This design was run with modified .lib files in place of the original ASAP7 PDK's. Gate delays, capacitances and power were changed (see the excerpt below), so these are not the results of the original ASAP7. The PDK's .lef, .gds and wire RC files are unchanged.

--- config.mk ---
export PLATFORM = asap7
export DESIGN_NAME = uart_tx_arbiter
export DESIGN_NICKNAME = d
export VERILOG_FILES = /design/src/rtl/uart_tx_arbiter.sv
export SDC_FILE = /design/constraint.sdc
export NUM_CORES = 1
export LEC_CHECK = 0
export BC_NLDM_LIB_FILES = /design/modified/asap7sc7p5t_AO_RVT_FF_nldm_211120.lib /design/modified/asap7sc7p5t_INVBUF_RVT_FF_nldm_220122.lib /design/modified/asap7sc7p5t_OA_RVT_FF_nldm_211120.lib /design/modified/asap7sc7p5t_SIMPLE_RVT_FF_nldm_211120.lib /design/modified/asap7sc7p5t_SEQ_RVT_FF_nldm_220123.lib
export BUFFER_PORTS_ARGS = -buffer_cell BUFx2_ASAP7_75t_R
export CAP_MARGIN = 25
export CORE_MARGIN = 1.2
export CORE_UTILIZATION = 55
export CORNER = BC
export CTS_CLUSTER_DIAMETER = 25
export DETAILED_ROUTE_END_ITERATION = 7
export PLACE_DENSITY = 0.9
export REMOVE_ABC_BUFFERS = 1
export SYNTH_ARGS = -nofsm -noshare
export SYNTH_HDL_FRONTEND = slang
export SYNTH_SLANG_ARGS = --single-unit
--- constraint.sdc ---
# times in ps, capacitances in fF
create_clock -name clock -period 270 [get_ports clock]
set_input_delay 27 -clock clock [delete_from_list [all_inputs] [get_ports clock]]
set_output_delay 27 -clock clock [all_outputs]
set_load 1 [all_outputs]
--- src/rtl/uart_tx_arbiter.sv ---
// Round-robin share of one UART byte transmitter between NUM_REQ requesters.
// Latency: req sampled in IDLE at edge T -> ack/tx_start in cycle T+1; then busy handshake and idle gap.
// Backpressure: requesters hold req until ack; no grant while tx_busy is high or a byte is in flight.
module uart_tx_arbiter #(
    parameter int NUM_REQ     = 4,
    parameter int ID_W        = 2,
    parameter int GAP_CYCLES  = 217,
    parameter int WAIT_CYCLES = 1023
) (
    input  logic                 clock,
    input  logic                 reset,
    input  logic [NUM_REQ-1:0]   req,
    input  logic [8*NUM_REQ-1:0] req_data,
    output logic [NUM_REQ-1:0]   ack,
    output logic                 tx_start,
    output logic [7:0]           tx_data,
    input  logic                 tx_busy,
    output logic [ID_W-1:0]      grant_id,
    output logic                 active,
    output logic                 timeout_err
);

    typedef enum logic [2:0] {
        S_IDLE,
        S_START,
        S_WAIT_BUSY,
        S_WAIT_DONE,
        S_GAP
    } state_t;

    // Timeout is decided on the edge where the wait counter would reach WAIT_CYCLES-1.
    localparam logic [11:0] WAIT_LAST = 12'((WAIT_CYCLES >= 2) ? WAIT_CYCLES - 2 : 0);
    localparam logic [11:0] GAP_LAST  = 12'((GAP_CYCLES >= 1) ? GAP_CYCLES - 1 : 0);

    state_t              state;
    logic [ID_W-1:0]     last;
    logic [11:0]         wait_cnt;
    logic [11:0]         gap_cnt;

    logic                win_vld;
    logic [ID_W-1:0]     win_id;
    logic                hi_vld;
    logic [ID_W-1:0]     hi_id;
    logic [ID_W-1:0]     lo_id;
    logic [7:0]          win_dat;
    logic [NUM_REQ-1:0]  win_onehot;

    // Lowest set req above last wins, otherwise wrap to the lowest set req overall.
    always_comb begin
        win_vld = 1'b0;
        hi_vld  = 1'b0;
        hi_id   = '0;
        lo_id   = '0;
        for (int i = NUM_REQ - 1; i >= 0; i--) begin
            if (req[i]) begin
                win_vld = 1'b1;
                lo_id   = ID_W'(i);
            end
            if (req[i] && (i > int'(last))) begin
                hi_vld = 1'b1;
                hi_id  = ID_W'(i);
            end
        end
        win_id = hi_vld ? hi_id : lo_id;
    end

    always_comb begin
        win_dat    = '0;
        win_onehot = '0;
        for (int i = 0; i < NUM_REQ; i++) begin
            if (win_id == ID_W'(i)) begin
                win_dat       = req_data[8*i +: 8];
                win_onehot[i] = 1'b1;
            end
        end
    end

    always_ff @(posedge clock or posedge reset) begin
        if (reset) begin
            state       <= S_IDLE;
            last        <= ID_W'(NUM_REQ - 1);
            wait_cnt    <= '0;
            gap_cnt     <= '0;
            ack         <= '0;
            tx_start    <= 1'b0;
            tx_data     <= '0;
            grant_id    <= '0;
            active      <= 1'b0;
            timeout_err <= 1'b0;
        end else begin
            ack         <= '0;
            tx_start    <= 1'b0;
            timeout_err <= 1'b0;
            case (state)
                S_IDLE: begin
                    if (win_vld && !tx_busy) begin
                        state    <= S_START;
                        ack      <= win_onehot;
                        tx_start <= 1'b1;
                        tx_data  <= win_dat;
                        grant_id <= win_id;
                        last     <= win_id;
                        active   <= 1'b1;
                    end
                end
                S_START: begin
                    state    <= S_WAIT_BUSY;
                    wait_cnt <= '0;
                end
                S_WAIT_BUSY: begin
                    if (tx_busy) begin
                        state <= S_WAIT_DONE;
                    end else if (wait_cnt >= WAIT_LAST) begin
                        timeout_err <= 1'b1;
                        gap_cnt     <= '0;
                        if (GAP_CYCLES == 0) begin
                            state  <= S_IDLE;
                            active <= 1'b0;
                        end else begin
                            state <= S_GAP;
                        end
                    end else begin
                        wait_cnt <= wait_cnt + 12'd1;
                    end
                end
                S_WAIT_DONE: begin
                    if (!tx_busy) begin
                        gap_cnt <= '0;
                        if (GAP_CYCLES == 0) begin
                            state  <= S_IDLE;
                            active <= 1'b0;
                        end else begin
                            state <= S_GAP;
                        end
                    end
                end
                S_GAP: begin
                    if (gap_cnt >= GAP_LAST) begin
                        state  <= S_IDLE;
                        active <= 1'b0;
                    end else begin
                        gap_cnt <= gap_cnt + 12'd1;
                    end
                end
                default: begin
                    state  <= S_IDLE;
                    active <= 1'b0;
                end
            endcase
        end
    end

endmodule
--- asap7_excerpts/config.mk ---
# From asap7/config.mk (excerpt)
# The design's config.mk overrides what is set with ?=.
export DONT_USE_CELLS          = *x1p*_ASAP7* *xp*_ASAP7*
export DONT_USE_CELLS          += SDF* ICG*
export IO_PLACER_H             ?= M4
export IO_PLACER_V             ?= M5
export MIN_ROUTING_LAYER       ?= M2
export MIN_CLK_ROUTING_LAYER   ?= M4
export MAX_ROUTING_LAYER       ?= M7
--- asap7_excerpts/tech.lef ---
# From asap7/lef/asap7_tech_1x_201209.lef (excerpt)
LAYER M1
  TYPE ROUTING ;
  DIRECTION VERTICAL ;
  PITCH 0.036 ;
  WIDTH 0.018 ;
END M1
LAYER M2
  TYPE ROUTING ;
  DIRECTION HORIZONTAL ;
  WIDTH 0.018 ;
  PITCH 0.045 0.036 ;
END M2
LAYER M3
  TYPE ROUTING ;
  DIRECTION VERTICAL ;
  PITCH 0.036 ;
  WIDTH 0.018 ;
END M3
LAYER M4
  TYPE ROUTING ;
  DIRECTION HORIZONTAL ;
  PITCH 0.048 ;
  WIDTH 0.024 ;
END M4
LAYER M5
  TYPE ROUTING ;
  DIRECTION VERTICAL ;
  PITCH 0.048 ;
  WIDTH 0.024 ;
END M5
LAYER M6
  TYPE ROUTING ;
  DIRECTION HORIZONTAL ;
  PITCH 0.064 ;
  WIDTH 0.032 ;
END M6
LAYER M7
  TYPE ROUTING ;
  DIRECTION VERTICAL ;
  PITCH 0.064 ;
  WIDTH 0.032 ;
  TYPE ROUTING ;
  DIRECTION VERTICAL ;
END M7
# From asap7/lef/asap7sc7p5t_28_R_1x_220121a.lef (excerpt)
SITE asap7sc7p5t
  CLASS CORE ;
  SIZE 0.054 BY 0.270 ;
END asap7sc7p5t
--- asap7_excerpts/setRC.tcl ---
# From asap7/setRC.tcl (excerpt)
# Resistance in kohm and capacitance in fF, per um of wire. Final timing uses extracted values instead.
set_layer_rc -layer M2 -resistance 4.62311E-02 -capacitance 1.84542E-01
set_layer_rc -layer M3 -resistance 3.63251E-02 -capacitance 1.53955E-01
set_layer_rc -layer M4 -resistance 2.03083E-02 -capacitance 1.89434E-01
set_layer_rc -layer M5 -resistance 1.93005E-02 -capacitance 1.71593E-01
set_layer_rc -layer M6 -resistance 1.18619E-02 -capacitance 1.76146E-01
set_layer_rc -layer M7 -resistance 1.25311E-02 -capacitance 1.47030E-01
set_wire_rc -signal -resistance 3.23151E-02 -capacitance 1.73323E-01
set_wire_rc -clock -resistance 5.13971E-02 -capacitance 1.44549E-01
--- asap7_excerpts/modified/cells.lib ---
/* modified .lib (not the original values) */
/* Excerpt of the modified library that the flow read. It holds, for a selection of cell families,
   the type with the most instances after synthesis (run 1). It also covers part of the worst setup
   path after layout (run 1). Some of that path's arcs have their delay table, with only the index
   points near the path's slews and loads. Of an arc's conditions, only those that set its delay on
   the path are kept. The other tables are samples, cut to their first index points. Units and
   nominal conditions, the same in each file, are given once. Everything else is left out. */
/* /design/modified/asap7sc7p5t_AO_RVT_FF_nldm_211120.lib (modified) */
library (asap7sc7p5t_AO_RVT_FF_nldm_211120) {
  delay_model : table_lookup;
  capacitive_load_unit (1,ff);
  leakage_power_unit : "1pW";
  time_unit : "1ps";
  voltage_unit : "1V";
  nom_voltage : 0.77;
  lu_table_template (delay_template_7x7_x1) {
    variable_1 : input_net_transition;
    variable_2 : total_output_net_capacitance;
  }
  cell (AO21x1_ASAP7_75t_R) {
    area : 0.08748;
    leakage_power () {
      value : 53.3098;
    }
    pin (Y) {
      direction : output;
      function : "(A1 * A2) + (B)";
      max_capacitance : 46.08;
    }
    pin (A1) {
      direction : input;
      capacitance : 0.719209;
    }
    pin (A2) {
      direction : input;
      capacitance : 0.735641;
    }
    pin (B) {
      direction : input;
      capacitance : 0.735977;
    }
  }
  cell (AOI221x1_ASAP7_75t_R) {
    area : 0.20412;
    pin (Y) {
      direction : output;
      function : "(!A1 * !B1 * !C) + (!A1 * !B2 * !C) + (!A2 * !B1 * !C) + (!A2 * !B2 * !C)";
      max_capacitance : 46.08;
      timing () {
        related_pin : "A2";
        timing_sense : negative_unate;
        timing_type : combinational;
        when : "(A1 * !B1 * !B2 * !C)";
        cell_fall (delay_template_7x7_x1) {
          index_1 ("40, 80");
          index_2 ("5.76, 11.52, 23.04");
          values ( \
            "37.6854, 59.4869, 102.587", \
            "44.7689, 67.2222, 110.395" \
          );
        }
      }
    }
    pin (A1) {
      direction : input;
      capacitance : 1.13177;
    }
    pin (A2) {
      direction : input;
      capacitance : 1.07846;
    }
    pin (B1) {
      direction : input;
      capacitance : 1.13455;
    }
    pin (B2) {
      direction : input;
      capacitance : 1.08715;
    }
    pin (C) {
      direction : input;
      capacitance : 1.10588;
    }
  }
}
/* /design/modified/asap7sc7p5t_INVBUF_RVT_FF_nldm_220122.lib (modified) */
library (asap7sc7p5t_INVBUF_RVT_FF_nldm_211120) {
  lu_table_template (delay_template_7x7_x1) {
    variable_1 : input_net_transition;
    variable_2 : total_output_net_capacitance;
  }
  cell (BUFx2_ASAP7_75t_R) {
    area : 0.0729;
    leakage_power () {
      value : 74.8016;
    }
    pin (Y) {
      direction : output;
      function : "A";
      max_capacitance : 92.16;
    }
    pin (A) {
      direction : input;
      capacitance : 0.623205;
    }
  }
  cell (BUFx3_ASAP7_75t_R) {
    area : 0.08748;
    pin (Y) {
      direction : output;
      function : "A";
      max_capacitance : 92.16;
      timing () {
        related_pin : "A";
        timing_sense : positive_unate;
        timing_type : combinational;
        cell_fall (delay_template_7x7_x1) {
          index_1 ("20, 40");
          index_2 ("11.52, 23.04");
          values ( \
            "20.5466, 27.7219", \
            "24.4392, 31.6485" \
          );
        }
      }
    }
    pin (A) {
      direction : input;
      capacitance : 0.748994;
    }
  }
  cell (INVx1_ASAP7_75t_R) {
    area : 0.04374;
    leakage_power () {
      value : 26.4191;
    }
    pin (Y) {
      direction : output;
      function : "!A";
      max_capacitance : 46.08;
      timing () {
        related_pin : "A";
        timing_sense : negative_unate;
        timing_type : combinational;
        cell_rise (delay_template_7x7_x1) {
          index_1 ("5, 10");
          index_2 ("0.72, 1.44");
          values ( \
            "4.83918, 6.67921", \
            "6.21629, 8.24607" \
          );
        }
      }
    }
    pin (A) {
      direction : input;
      capacitance : 0.868319;
    }
  }
}
/* /design/modified/asap7sc7p5t_OA_RVT_FF_nldm_211120.lib (modified) */
library (asap7sc7p5t_OA_RVT_FF_nldm_211120) {
  lu_table_template (delay_template_7x7_x1) {
    variable_1 : input_net_transition;
    variable_2 : total_output_net_capacitance;
  }
  cell (OA211x2_ASAP7_75t_R) {
    area : 0.11664;
    leakage_power () {
      value : 71.4155;
    }
    pin (Y) {
      direction : output;
      function : "(A1 * B * C) + (A2 * B * C)";
      max_capacitance : 92.16;
      timing () {
        related_pin : "A1";
        timing_sense : positive_unate;
        timing_type : combinational;
        cell_rise (delay_template_7x7_x1) {
          index_1 ("5, 10, 20");
          index_2 ("1.44, 2.88, 5.76");
          values ( \
            "15.4872, 17.7948, 21.6061", \
            "16.623, 18.854, 22.6836", \
            "18.8097, 21.0949, 24.9101" \
          );
        }
      }
    }
    pin (A1) {
      direction : input;
      capacitance : 0.795514;
    }
    pin (A2) {
      direction : input;
      capacitance : 0.838516;
    }
    pin (B) {
      direction : input;
      capacitance : 0.642415;
    }
    pin (C) {
      direction : input;
      capacitance : 0.657474;
    }
  }
}
/* /design/modified/asap7sc7p5t_SIMPLE_RVT_FF_nldm_211120.lib (modified) */
library (asap7sc7p5t_SIMPLE_RVT_FF_nldm_250407) {
  lu_table_template (delay_template_7x7) {
    variable_1 : input_net_transition;
    variable_2 : total_output_net_capacitance;
  }
  power_lut_template (power_template_7x7) {
    variable_1 : input_transition_time;
    variable_2 : total_output_net_capacitance;
  }
  cell (AND2x2_ASAP7_75t_R) {
    area : 0.08748;
    cell_leakage_power : 68.5421;
    leakage_power () {
      value : 68.5421;
    }
    pin (Y) {
      direction : output;
      function : "(A * B)";
      max_capacitance : 92.16;
      internal_power () {
        related_pin : "B";
        rise_power (power_template_7x7) {
          index_1 ("5, 10, 20");
          index_2 ("1.44, 2.88, 5.76");
          values ( \
            "0.554375, 0.572888, 0.590706", \
            "0.545992, 0.562174, 0.581796", \
            "0.535443, 0.545452, 0.566469" \
          );
        }
      }
    }
    pin (A) {
      direction : input;
      capacitance : 0.786083;
    }
    pin (B) {
      direction : input;
      capacitance : 0.802045;
    }
  }
  cell (AND4x2_ASAP7_75t_R) {
    area : 0.11664;
    pin (Y) {
      direction : output;
      function : "(A * B * C * D)";
      max_capacitance : 92.16;
      timing () {
        related_pin : "C";
        timing_sense : positive_unate;
        timing_type : combinational;
        cell_fall (delay_template_7x7) {
          index_1 ("5, 10, 20");
          index_2 ("1.44, 2.88");
          values ( \
            "10.9797, 12.7569", \
            "12.404, 14.1823", \
            "15.0704, 16.8477" \
          );
        }
      }
    }
    pin (A) {
      direction : input;
      capacitance : 0.913019;
    }
    pin (B) {
      direction : input;
      capacitance : 0.852962;
    }
    pin (C) {
      direction : input;
      capacitance : 0.8498;
    }
    pin (D) {
      direction : input;
      capacitance : 0.874446;
    }
  }
  cell (NAND2x1_ASAP7_75t_R) {
    area : 0.08748;
    cell_leakage_power : 37.2416;
    leakage_power () {
      value : 37.2416;
    }
    pin (Y) {
      direction : output;
      function : "(!A) + (!B)";
      max_capacitance : 46.08;
      timing () {
        related_pin : "A";
        timing_sense : negative_unate;
        timing_type : combinational;
        cell_rise (delay_template_7x7) {
          index_1 ("20, 40");
          index_2 ("0.72, 1.44");
          values ( \
            "9.7125, 11.6058", \
            "13.0291, 15.4624" \
          );
        }
      }
    }
    pin (A) {
      direction : input;
      capacitance : 1.06819;
    }
    pin (B) {
      direction : input;
      capacitance : 1.06974;
    }
  }
  cell (NOR2x1_ASAP7_75t_R) {
    area : 0.08748;
    cell_leakage_power : 25.2301;
    leakage_power () {
      value : 25.2301;
    }
    pin (Y) {
      direction : output;
      function : "(!A * !B)";
      max_capacitance : 46.08;
      timing () {
        related_pin : "A";
        timing_sense : negative_unate;
        timing_type : combinational;
        cell_rise (delay_template_7x7) {
          index_1 ("5, 10");
          index_2 ("0.72, 1.44");
          values ( \
            "7.41358, 9.47765", \
            "8.74522, 10.8752" \
          );
        }
      }
    }
    pin (A) {
      direction : input;
      capacitance : 1.45985;
    }
    pin (B) {
      direction : input;
      capacitance : 1.47961;
    }
  }
  cell (OR4x1_ASAP7_75t_R) {
    area : 0.10206;
    cell_leakage_power : 57.3637;
    leakage_power () {
      value : 57.3637;
    }
    pin (Y) {
      direction : output;
      function : "(A) + (B) + (C) + (D)";
      max_capacitance : 46.08;
      timing () {
        related_pin : "D";
        timing_sense : positive_unate;
        timing_type : combinational;
        cell_fall (delay_template_7x7) {
          index_1 ("40, 80, 160");
          index_2 ("0.72, 1.44");
          values ( \
            "20.8071, 22.8389", \
            "23.1574, 25.2432", \
            "27.1881, 29.3904" \
          );
        }
      }
      internal_power () {
        related_pin : "D";
        rise_power (power_template_7x7) {
          index_1 ("5, 10");
          index_2 ("0.72, 1.44, 2.88");
          values ( \
            "0.309165, 0.319231, 0.328423", \
            "0.306487, 0.31672, 0.32518" \
          );
        }
      }
    }
    pin (A) {
      direction : input;
      capacitance : 0.689777;
    }
    pin (B) {
      direction : input;
      capacitance : 0.644327;
    }
    pin (C) {
      direction : input;
      capacitance : 0.642951;
    }
    pin (D) {
      direction : input;
      capacitance : 0.661965;
    }
  }
  cell (TIEHIx1_ASAP7_75t_R) {
    area : 0.04374;
    cell_leakage_power : 0.709174;
    leakage_power () {
      value : 0.709174;
    }
    pin (H) {
      direction : output;
      function : "1";
    }
  }
  cell (XNOR2x2_ASAP7_75t_R) {
    area : 0.16038;
    cell_leakage_power : 64.8333;
    leakage_power () {
      value : 64.8333;
    }
    pin (Y) {
      direction : output;
      function : "(A * B) + (!A * !B)";
      max_capacitance : 92.16;
      timing () {
        related_pin : "A";
        timing_sense : non_unate;
        timing_type : combinational;
        cell_rise (delay_template_7x7) {
          index_1 ("5, 10");
          index_2 ("1.44, 2.88, 5.76");
          values ( \
            "20.5279, 22.7727, 26.8028", \
            "21.6718, 23.9219, 27.9479" \
          );
        }
      }
    }
    pin (A) {
      direction : input;
      capacitance : 1.07142;
    }
    pin (B) {
      direction : input;
      capacitance : 1.0042;
    }
  }
}
/* /design/modified/asap7sc7p5t_SEQ_RVT_FF_nldm_220123.lib (modified) */
library (asap7sc7p5t_SEQ_RVT_FF_nldm_220123) {
  lu_table_template (delay_template_7x7) {
    variable_1 : input_net_transition;
    variable_2 : total_output_net_capacitance;
  }
  power_lut_template (passive_power_template_7x1) {
    variable_1 : input_transition_time;
  }
  cell (DFFASRHQNx1_ASAP7_75t_R) {
    area : 0.37908;
    leakage_power () {
      value : 127.75;
    }
    pin (QN) {
      direction : output;
      function : "IQN";
      max_capacitance : 46.08;
      timing () {
        related_pin : "CLK";
        timing_sense : non_unate;
        timing_type : rising_edge;
        cell_fall (delay_template_7x7) {
          index_1 ("20, 40");
          index_2 ("2.88, 5.76");
          values ( \
            "34.7474, 41.2964", \
            "37.561, 44.1153" \
          );
        }
      }
    }
    pin (CLK) {
      direction : input;
      capacitance : 0.503152;
      internal_power () {
        when : "(!D * !RESETN * !SETN * !QN)";
        rise_power (passive_power_template_7x1) {
          index_1 ("5, 10, 20");
          values ( \
            "0.34119, 0.336253, 0.331471" \
          );
        }
      }
    }
    pin (D) {
      direction : input;
      capacitance : 0.623429;
    }
    pin (RESETN) {
      direction : input;
      capacitance : 0.802909;
    }
    pin (SETN) {
      direction : input;
      capacitance : 1.16446;
    }
    ff (IQN,IQNN) {
      clear : "!SETN";
      clocked_on : "CLK";
      next_state : "!D";
      preset : "!RESETN";
    }
  }
}
Results with the modified .lib:
# Word level (Yosys, flattened, before mapping)
# Index checks and enable logic that the tools add are counted.
# totals
wordCells	95
output_inout_bits	17
regBits	46
inputBits	39
# op_classes
n_eq_ne	15
n_addsub	2
n_reduce_logical	15
n_bitwise	1
muxes	47
magnitude_cmp	5
# ops
operator	count
12-bit two-way mux	6
12-bit one-hot mux with 3 select lines	1
8-bit two-way mux	4
12-bit by 1-bit adder with 12-bit output, second input constant	2
12-bit one-hot mux with 2 select lines	1
1-bit two-way mux	18
2-bit two-way mux	8
3-bit two-way mux	5
3-bit one-hot mux with 5 select lines	1
2-bit != test, second input constant	7
12-bit by 10-bit greater-or-equal comparator with 1-bit output, second input constant	1
12-bit by 8-bit greater-or-equal comparator with 1-bit output, second input constant	1
4-bit two-way mux	2
3-bit by 2-bit equality test with 1-bit output, second input constant	2
3-bit AND reduction	2
5-bit AND reduction	1
2-bit equality test, second input constant	2
2-bit > comparator, first input constant	2
1-bit logical AND	4
4-bit AND reduction	1
3-bit by 1-bit equality test with 1-bit output, second input constant	1
3-bit equality test, second input constant	1
3-bit zero test	1
3-bit != test, second input constant	1
10 further kinds	10

# Logic depth before layout (Yosys ltp)
# Gate-level depths: netlist (run 1).
# logic_depth
depth_word	11
mapped_depth	8
mapped_depth_nobuf	5

# Worst setup path after synthesis (run 1)
# Ideal clock, no wire load.
# synth_timing
kind	register -> register
startpoint	register last[1]
endpoint	register tx_data[0]
synth_period_minus_slack_ps	155.7
path_buffers	2
path_stages_with_launch	8
slack_ps	114.3
setup_ps	10.0
t_required_ps	260.0
arrival_time_ps	145.6
cell_sequence	DFFASRHQNx1 -> BUFx6f -> AND2x2 -> AO21x1 -> BUFx3 -> AOI221x1 -> OR4x1 -> AND4x2
# synth_between
elab_chain_cells	11
elab_cells_between_ends	21
cone_classes	3 x order compare; 3 x eq/ne; 11 x mux; 4 x reduce/logical
# synth_rtl
item	line_no	rtl
start, declared	36	logic [ID_W-1:0] last;
start signal, assigned	81	last <= ID_W'(NUM_REQ - 1);
start signal, assigned	102	last <= win_id;
2-bit > comparator	59	if (req[i] && (i > int'(last))) begin
1-bit logical AND	59	
2-bit two-way mux or 1-bit two-way mux (tied branches) (3 in a row)	59	
2-bit two-way mux *	64	win_id = hi_vld ? hi_id : lo_id;
2-bit zero test	71	if (win_id == ID_W'(i)) begin
8-bit two-way mux (3 in a row)	71	
8-bit two-way mux *	71	
end signal, assigned	100	tx_data <= win_dat;
end, declared	16	output logic [7:0] tx_data,
# Mark *: on every way between the ends. The rest lies on a longest branch, timed or not.
# A chain may end at the register's enable or synchronous reset.

# Worst setup path after layout (run 1)
# layout_timing
startpoint	register last[1]
endpoint	register tx_data[5]
# Same word-level chain as after synthesis.

# The excerpt's cells in the synthesized netlist (run 1)
# synth_cells_by_type
cell	count	area_um2
INVx1	49	2.143
DFFASRHQNx1	46	17.438
OR4x1	30	3.062
AND2x2	25	2.187
AO21x1	20	1.750
NOR2x1	15	1.312
BUFx2	14	1.021
AOI221x1	9	1.837
AND4x2	9	1.050
OA211x2	7	0.816
BUFx3	7	0.612
NAND2x1	7	0.612
XNOR2x2	2	0.321
TIEHIx1	1	0.044
other types (26)	94	12.714
total	335	46.918

# Slew, load and delay along the final worst setup path (run 1)
# With extracted wires. A load is pins plus wire; the timer also models wire resistance, so a delay can differ from the table's value at that load.
# layout_launch
kind	register -> register
launch_clock_arrival_ps	32.1
# layout_arcs
cell	arc	edge_in_out	input_wire_delay_ps	in_slew_ps	load_cap_fF	arc_delay_ps	out_arrival_ps
DFFASRHQNx1	CLK -> QN	rise -> fall	0.0	23.3	5.17	40.2	72.3
BUFx3	A -> Y	fall -> fall	0.1	27.0	14.42	22.4	94.8
NAND2x1	A -> Y	fall -> rise	2.3	24.4	0.86	10.8	107.9
AO22x2	B1 -> Y	rise -> rise	0.1	11.2	18.23	36.0	144.0
AOI221x1	A2 -> Y	rise -> fall	5.3	61.5	8.91	52.8	202.0
OR4x1	D -> Y	fall -> fall	2.4	104.7	0.90	24.9	229.3
AND4x2	C -> Y	fall -> fall	0.1	8.6	0.73	11.1	240.5
# layout_capture
arrival_time_ps	240.5
t_required_ps	299.2
slack_ps	58.7

Results with the modified .lib:
==> results of run 1 <==
-- metal layers --
layer | vias up | GRT usage, %
M6 | 0 | 0
M5 | 0 | 2.76
M1 | 1315 | -
M2 | 1902 | 18.9
M7 | - | 0
M3 | 256 | 16.0
M4 | 43 | 2.41
-- cells in the mapped netlist (2+ instances only) --
| cell type | instances | area share, % |
|---|---|---|
| INVx1 | 49 | 4.6 |
| DFFASRHQNx1 | 46 | 37 |
| OR4x1 | 30 | 6.5 |
| AND2x2 | 25 | 4.7 |
| AO21x1 | 20 | 3.7 |
| NOR2x1 | 15 | 2.8 |
| BUFx2 | 14 | 2.2 |
| AND3x1 | 10 | 1.9 |
| AO31x2 | 10 | 5.0 |
| OR3x1 | 10 | 1.9 |
| AND4x2 | 9 | 2.2 |
| AOI221x1 | 9 | 3.9 |
| AO222x2 | 8 | 3.0 |
| BUFx3 | 7 | 1.3 |
| BUFx6f | 7 | 2.2 |
| NAND2x1 | 7 | 1.3 |
| OA211x2 | 7 | 1.7 |
| OAI21x1 | 7 | 1.7 |
| OA21x2 | 6 | 1.3 |
| AOI21x1 | 5 | 1.2 |
| AND4x1 | 3 | 0.65 |
| AO32x1 | 3 | 0.75 |
| NAND3x1 | 3 | 1.0 |
| OR2x2 | 3 | 0.56 |
| AO211x2 | 2 | 0.99 |
| AOI211x1 | 2 | 0.75 |
| BUFx4f | 2 | 0.50 |
| NOR3x1 | 2 | 0.68 |
| OR5x1 | 2 | 0.50 |
| XNOR2x2 | 2 | 0.68 |
-- state kept, by name, indices dropped and copies added, names as in the netlist, 2 cells and up --
register  flops
ack           4
gap_cnt      12
grant_id      2
last          2
state         3
tx_data       8
wait_cnt     12
-- per-stage QoR --
stage	hold WS (ps)	instances
2_1_floorplan	27.3	350
3_3_place_gp	28.2	476
3_5_place_dp	28.7	476
4_1_cts	11.4	483
5_1_grt	10.6	483
6_report	11.7	483
-- worst min-delay path, delay by kind of cell --
| kind | cells | cell delay, ps |
|---|---|---|
| buffers and inverters | 1 | 10 |
| and+or+nand+nor | 2 | 16 |
-- final timing paths --
check | slack [ps] | endpoint | cells past startpoint
worst min register to register | 29 | grant_id[1] | 1
worst max-delay path | 59 | tx_data[5] | 6
worst min-delay path | 12 | timeout_err | 3
min in group asynchronous | 15 | grant_id[0] | 2
worst max register to register | 59 | tx_data[5] | 6
max in group asynchronous | 194 | wait_cnt[1] | 3
-- cell families (layout without fill, tap and decap cells) --
| group | Yosys count | in the layout |
|---|---|---|
| simple gates | 122 | 122 |
| buf+inv | 81 | 118 |
| other cells | 1 | 46 |
| flops | 46 | 46 |
| compound gates | 83 | 83 |
| xor+xnor | 2 | 2 |
-- area by class of cell --
cell class | instances | area, um^2
Fill cell | 428 | 28.6
Sequential cell | 46 | 17.4
Clock buffer | 7 | 0.831
Tie cell | 46 | 2.01
Inverter | 51 | 2.32
Multi-Input combinational cell | 207 | 24.2
Tap cell | 66 | 1.92
Timing Repair Buffer | 60 | 4.45
-- report_power, final --
| part | internal (mW) | switching (mW) | total [mW] |
|---|---|---|---|
| clock | 0.0818 | 0.0799 | 0.162 |
| sequential | 0.307 | 0.0774 | 0.384 |
| combinational | 0.274 | 0.374 | 0.648 |
| total | 0.663 | 0.531 | 1.19 |
==> results.json, run 1 <==
{
  "synth_fa_ha_area_share_pct": 0,
  "ctsLongestPathBuffers": 2,
  "crit_slowest_cell": "AOI221x1",
  "dr.first_iter.drc_count": 110,
  "wl_m2_um": 317,
  "drive_above_1_share_pct": 35.0,
  "cts_setup_buffers": 0,
  "setup.worst_path.class": "flop to flop",
  "relSlewSlack_pct": 63.6,
  "dp_worst_setup_slack_ps": 69.5,
  "fin_area_um2": 53.2,
  "fmax_mhz": 4730,
  "crit_buf_inv": 1,
  "hold_violations": 0,
  "highest_layer": "M5",
  "grt.overflow.total": 0,
  "cp.required_ps": 299,
  "wl_um": 920,
  "cts_sinks": 46,
  "drv_slew": 0,
  "path_cells": "BUFx3, NAND2x1, AO22x2, AOI221x1, OR4x1, AND4x2",
  "wl_per_cell_um": 1.90,
  "wl_m3_um": 452,
  "die_h_um": 11.6,
  "setup_viol_count_final": 0,
  "arrival_ps": 241,
  "layout_min_cycle_time_ps": 211,
  "synth_seq_cells": 46,
  "grt_pass1_vias": 3226,
  "cts_hold_buffers": 0,
  "netlist_instances": 335,
  "layout_common_cells": "BUFx2, INVx1, DFFASRHQNx1, TIEHIx1, OR4x1",
  "fin_nets": 456,
  "area_growth_pct": 13.4,
  "die-area_um2": 135,
  "place_area_um2": 52.4,
  "hold_start": "tx_busy",
  "async_flop_share_pct": 100,
  "post-route-period-util_pct": 78.3,
  "insertion_delay_ps": 32,
  "root_buffer": "BUFx2",
  "gp_congestion": 0.554,
  "synth-simple-area-share_pct": 25.5,
  "hold_class": "primary input to flop",
  "grt_pass1_wl_um": 1490,
  "core_um2": 81.8,
  "peakVddDrop_v": 0.00588,
  "drt_pass1_iterations": 4,
  "fin_tns_setup_ps": 0,
  "via_count": 3516,
  "tightest_slew_ps": 116,
  "maxCapViolations": 0,
  "vias_per_cell": 7.28,
  "p_total_mw": 1.19,
  "fin_util_pct": 65.0,
  "h-tree-depth": 2,
  "status": "complete, no violations",
  "cts_tree": "built",
  "io_pins": 56,
  "die_x_um": 11.6,
  "critPathMaxStageDelay_ps": 53,
  "start_util_pct": 57.4,
  "crit_family": "compound AO/OA/AOI/OAI gates",
  "power_leakage_nw": 17.8,
  "start_kind": "flop",
  "io_buffers": 55,
  "synth-compound-area-share_pct": 25.5,
  "fp-row-count": 33,
  "grt.total_usage_pct": 8.18,
  "finalWorstSetupSlack_ps": 58.7,
  "drtAntennaViolNets": 0,
  "cp-end-kind": "flop",
  "skew_ps": 3.19,
  "r2r_start": "last[1]",
  "grt_max_degree": 37,
  "netlist_area_um2": 46.9,
  "synth_comb_area_leader": "compound AO/OA/AOI/OAI gates",
  "powerDensity_nw_per_um2": 22400,
  "drc": 0,
  "numCtsBuffers": 5,
  "m4_length_um": 104,
  "critPathMaxFanout": 18,
  "synth_seq_area_share_pct": 37.2,
  "synthXorXnorAreaFrac_pct": 0.684,
  "ys_warn_count": 1,
  "dp_hpwl_um": 688,
  "diodes": 0,
  "syn_avg_cell_area_um2": 0.140,
  "synth_cell_type_count": 40,
  "crit_start": "last[1]",
  "cts-resized-gates": 0,
  "layout_commonest_cell": "BUFx2",
  "clk_pin_slew_ps": 23,
  "ys.flop_type": "DFFASRHQNx1",
  "grt_setup_unrepaired": "no"
}
Power figures use the tool's default switching activity.
==> run 2, diff against run 1 <==
- clock period: 270 -> 210 ps (I/O delays scaled with it)
Results with the modified .lib:
==> run 2 against run 1 <==
Net effect:
- setup slack got worse by 25 ps
- global-route usage increased by 0.20 points
- largest power group unchanged
- critical path depth decreased by 1
- highest routed layer unchanged
- non-clock buffer count increased by 7
- die area unchanged
- wire length increased by 0.11%
- total power increased by 26%
- sequential power increased by 28%
- final cell count increased by 1.7%
- utilization increased by 0.50 points
- sequential share of layout area decreased by 0.25 points
==> results.json, run 2 (synthesis gave the netlist of run 1 again) <==
{
  "status": "complete, no violations",
  "power_leakage_nw": 18.0,
  "wl_per_cell_um": 1.88,
  "clk_pin_slew_ps": 24,
  "fp-row-count": 33,
  "wl_um": 921,
  "fmax_mhz": 5660,
  "drt_pass1_iterations": 4,
  "fillers": 469,
  "maxCapViolations": 0,
  "h-tree-depth": 2,
  "setup_viol_count_final": 0,
  "cp-end-kind": "flop",
  "layout_min_cycle_time_ps": 177,
  "pwr-share-clk_pct": 10.3,
  "drc": 0,
  "die_h_um": 11.6,
  "seq_area_um2": 17.4,
  "dr.first_iter.drc_count": 123,
  "p_sw_share_pct": 45.6,
  "cts-resized-gates": 0,
  "ctsLongestPathBuffers": 2,
  "start_kind": "flop",
  "cp.required_ps": 235,
  "post-route-period-util_pct": 84.1,
  "fin_util_pct": 65.5,
  "grt.total_usage_pct": 8.38,
  "vias_per_cell": 7.16,
  "insertion_delay_ps": 33,
  "diodes": 0,
  "grt_pass1_vias": 3216,
  "start_util_pct": 57.4,
  "arrival_ps": 202,
  "layout_common_cells": "BUFx2, INVx1, DFFASRHQNx1, TIEHIx1, OR4x1",
  "die_x_um": 11.6,
  "relSlewSlack_pct": 73.1,
  "comb_power_share_pct": 56.9,
  "peakVddDrop_v": 0.00959,
  "dp_hpwl_um": 707,
  "core_um2": 81.8,
  "grt.overflow.total": 0,
  "cts_setup_buffers": 0,
  "multi_input_area_um2": 24.2,
  "cts_hold_buffers": 0,
  "grt_max_degree": 27,
  "place_area_um2": 53.0,
  "numCtsBuffers": 5,
  "cts_tree": "built",
  "layout_commonest_cell": "BUFx2",
  "p_total_mw": 1.50,
  "fin_nets": 463,
  "io_buffers": 55,
  "powerDensity_nw_per_um2": 28000,
  "gp_congestion": 0.545,
  "p_sw_mw": 0.685,
  "wl_m3_um": 436,
  "m4_length_um": 112,
  "fin_tns_setup_ps": 0,
  "reg_top3": "gap_cnt (12), wait_cnt (12), tx_data (8)",
  "critPathMaxFanout": 12,
  "hold_class": "primary input to flop",
  "pwr-share-seq_pct": 32.8,
  "via_count": 3517,
  "wl_m2_um": 320,
  "finalWorstSetupSlack_ps": 33.3,
  "setup.worst_path.class": "flop to flop",
  "grt_setup_unrepaired": "no",
  "fin_area_um2": 53.6,
  "cts_sinks": 46,
  "drtAntennaViolNets": 0,
  "drv_slew": 0,
  "tightest_slew_ps": 86.1,
  "area_growth_pct": 14.3,
  "io_pins": 56,
  "die-area_um2": 135,
  "p_int_mw": 0.817,
  "hold_violations": 0,
  "skew_ps": 3.31,
  "grt_pass1_wl_um": 1510,
  "root_buffer": "BUFx2",
  "drive_above_1_share_pct": 36.2,
  "dp_worst_setup_slack_ps": 36.3
}
## run 2: critical path, stage by stage, from the launching register on
cell and delay [ps]:
DFFASRHQNx1 48, INVx1 14, AND3x1 25, AOI21x1 44, OA211x2 26, AO21x1 11
## run 2: path summary, 6_finish.rpt
path / start / endpoint / slack [ps] / cells after the start
setup / recovery: state[0] / wait_cnt[8] / 33 / 5
hold / removal: tx_busy / timeout_err / 5 / 3
setup reg to reg: state[0] / wait_cnt[8] / 33 / 5
hold reg to reg: grant_id[1] / grant_id[1] / 29 / 1
max in group asynchronous: reset / gap_cnt[2] / 154 / 3
min in group asynchronous: reset / tx_data[0] / 5 / 2
## run 2: stage by stage
| step | hold WS [ps] | cells |
|---|---|---|
| 6_report | 4.84 | 491 |
| 3_5_place_dp | 28.7 | 483 |
| 4_1_cts | 4.44 | 491 |
| 5_1_grt | 3.27 | 491 |
| 2_1_floorplan | 27.2 | 350 |
| 3_3_place_gp | 28.3 | 483 |
## run 2: routing by layer
layer  up-vias  share of wire (%)  GRT usage [%]
M7           -                  0              0
M3         291                 47           16.0
M5           0                5.5           3.25
M2        1853                 35           19.7
M6           0                  0              0
M4          43                 12           2.21
M1        1330                  -              -
## run 2: cell type report
type	instances	area share, %
multi-input cells	207	45.2
flip-flops and latches	46	32.5
repair buffers	67	9.55
inverters	51	4.32
tie cells	46	3.75
well taps	66	3.59
clock buffers	7	0.952
clock inverters	1	0.109
## run 2: power by group through the flow
stage / combinational (mW) / clock [mW] / sequential [mW]
after floorplan: 0.624 / 0 / 0.531
after global placement: 0.840 / 0 / 0.500
after detailed placement: 0.849 / 0 / 0.502
after CTS: 0.852 / 0.155 / 0.493
after global routing: 0.889 / 0.164 / 0.500
final: 0.855 / 0.155 / 0.493
==> run 3, diff against run 2 <==
- ABC_AREA: unset -> 1
- clock period: 210 -> 170 ps (I/O delays scaled with it)
Results with the modified .lib:
==> run 3 against run 2 <==
Net effect:
- via count decreased by 4.3%
- critical path type unchanged
- maximum frequency increased by 7.3%
- critical endpoint is now wait_cnt[11]
- hold slack improved by 1.5 ps
- flip-flop and latch count unchanged
- clock power increased by 70%
- non-clock buffer count increased by 4
- final cell count increased by 11%
- wire length decreased by 4.9%
- first-iteration DRC count decreased by 41%
- cell area increased by 7.7%
- register-to-register slack got worse by 28 ps
- synthesized cell count increased by 9.6%
==> results.json, run 3 <==
{
  "status": "complete, no violations",
  "post-route-period-util_pct": 96.9,
  "grt_setup_unrepaired": "no",
  "whs_ps": 6.38,
  "layout_min_cycle_time_ps": 165,
  "core_um2": 85.8,
  "synth_cell_type_count": 29,
  "numCtsBuffers": 5,
  "netlist_area_um2": 48.8,
  "netlist_instances": 367,
  "insertion_delay_ps": 33,
  "drv_slew": 0,
  "crit_buf_inv": 2,
  "cp.required_ps": 194,
  "synth_top_area_cell": "DFFASRHQNx1",
  "cts-resized-gates": 0,
  "clk_pin_slew_ps": 25,
  "rrSetupSlack_ps": 5,
  "crit_slowest_cell": "DFFASRHQNx1",
  "dp_hpwl_um": 698,
  "root_buffer": "BUFx2",
  "ys_top_cells_by_count": "NAND2x1, INVx1, DFFASRHQNx1, NAND3x1, OAI21x1",
  "async_flop_share_pct": 100,
  "dr.first_iter.drc_count": 72,
  "critPathMaxStageDelay_ps": 39,
  "maxCapViolations": 0,
  "power_leakage_nw": 19.9,
  "gp_congestion": 0.563,
  "area_growth_pct": 18.3,
  "start_util_pct": 56.9,
  "r2r_start": "wait_cnt[5]",
  "synth_seq_cells": 46,
  "ys.flop_type": "DFFASRHQNx1",
  "post-synth-top-count-cell": "NAND2x1",
  "io_buffers": 55,
  "critPathMaxFanout": 12,
  "die_x_um": 11.8,
  "cp-end-kind": "flop",
  "place_area_um2": 56.9,
  "die_h_um": 11.8,
  "ys_warn_count": 1,
  "fillers": 442,
  "cts_setup_buffers": 0,
  "fin_nets": 518,
  "h-tree-depth": 2,
  "powerDensity_nw_per_um2": 32700,
  "die-area_um2": 140,
  "drt_pass1_iterations": 4,
  "grt_pass1_vias": 3378,
  "fin_tns_setup_ps": 0,
  "r2r_cells": 9,
  "syn_avg_cell_area_um2": 0.133,
  "grt.total_usage_pct": 8.02,
  "cts_hold_buffers": 0,
  "wl_per_cell_um": 1.60,
  "layout_commonest_cell": "NAND2x1",
  "fmax_mhz": 6070,
  "synthDominantCellAreaShare_pct": 35.7,
  "grt_pass1_wl_um": 1470,
  "via_count": 3366,
  "cts_sinks": 46,
  "drtAntennaViolNets": 0,
  "layout_common_cells": "NAND2x1, BUFx2, INVx1",
  "skew_ps": 4.18,
  "vias_per_cell": 6.15,
  "p_total_mw": 1.89,
  "path_cells": "INVx2, NAND2x2, OR4x1, OR2x2, NAND2x1, OR2x2, NAND2x2, OR2x2, INVx1",
  "io_pins": 56,
  "fp-row-count": 34,
  "wl_um": 876,
  "hold_class": "primary input to flop",
  "hold_violations": 0,
  "tightest_slew_ps": 91.6,
  "setup.worst_path.class": "flop to flop",
  "grt.overflow.total": 0,
  "peakVddDrop_v": 0.0123,
  "setup_viol_count_final": 0,
  "hold-path-cell-count": 4,
  "drive_above_1_share_pct": 26.7,
  "diodes": 0,
  "ctsLongestPathBuffers": 2,
  "synth_seq_area_share_pct": 35.7,
  "reg_top3": "gap_cnt (12), wait_cnt (12), tx_data (8)",
  "start_kind": "flop",
  "crit_family": "simple AND/OR/NAND/NOR gates",
  "cts_tree": "built",
  "drc": 0,
  "min_to": "tx_data[4]",
  "arrival_ps": 189,
  "hold_start": "req_data[4]",
  "grt_max_degree": 47,
  "r2r-end": "wait_cnt[11]",
  "synthTopCellsByArea": "DFFASRHQNx1, NAND2x1, NAND3x1",
  "crit_path_frequent_cell": "OR2x2",
  "relSlewSlack_pct": 71.4,
  "path_depth": 9,
  "fin_area_um2": 57.7
}
[run 3: changes by cell type after synthesis, sizes merged, moves of 9 or more]
cell / delta
NAND2: +89
NAND3: +44
AND2: -22
OR4: -20
BUF: -19
INV: +19
AND4: -10
AO31: -10
AOI221: -9
OR3: -9
[run 3: kinds of logic (layout without fill, tap and decap cells)]
logic type / count (synthesis) / in the layout / share of synthesized area, %
AND/OR/NAND/NOR: 186 / 186 / 42.5
buffers and inverters: 81 / 148 / 9.77
XOR/XNOR: 4 / 4 / 1.31
other: 1 / 46 / 0.0896
flip-flops: 46 / 46 / 35.7
AO/OA/AOI/OAI: 49 / 49 / 10.6
[run 3: final cells by class]
cell class	count	area, um^2	share of cell area (%)
clock buffers	7	0.831	1.44
inverters	70	3.32	5.76
multi-input cells	239	26.6	46.0
flip-flops and latches	46	17.4	30.2
well taps	68	1.98	3.43
tie cells	46	2.01	3.48
repair buffers	71	5.58	9.67
[run 3: how the worst max path moves through the flow]
stage                            from           end  slack (ps)
final                     wait_cnt[5]  wait_cnt[11]           5
after global placement    wait_cnt[4]  wait_cnt[10]          14
after floorplan              state[2]   grant_id[0]         -30
after CTS                 wait_cnt[4]  wait_cnt[11]           9
after global routing      wait_cnt[4]  wait_cnt[11]           1
after detailed placement  wait_cnt[4]  wait_cnt[11]          11
[run 3: power by group]
part / switching (mW) / internal, mW / total (mW) / leakage (nW)
Combinational: 0.677 / 0.428 / 1.11 / 16.0
Clock: 0.133 / 0.130 / 0.263 / 0.580
Sequential: 0.0873 / 0.433 / 0.521 / 3.28
Total: 0.897 / 0.992 / 1.89 / 19.9
[run 3: stage by stage]
stage                     cells  util [%]  setup slack (ps)
after detailed placement    540      66.4              11.0
final                       547      67.3              5.30
after floorplan             401         -             -29.6
after CTS                   547      67.3              8.88
after global placement      540      66.4              14.4
after global routing        547      67.3              1.10
[run 3: layer usage]
layer,wire (um),vias up,GRT usage [%]
M6,0,0,0
M1,-,1333,-
M2,298,1824,16.1
M4,97,22,3.67
M3,462,187,17.8
M5,17,0,1.32
M7,0,-,0
[run 3: worst reg2reg max path, stage delays in order, from the launching register on]
cell and delay (ps):
DFFASRHQNx1 39, INVx2 16, NAND2x2 10, OR4x1 18, OR2x2 13, NAND2x1 8
OR2x2 14, NAND2x2 15, OR2x2 18, INVx1 5
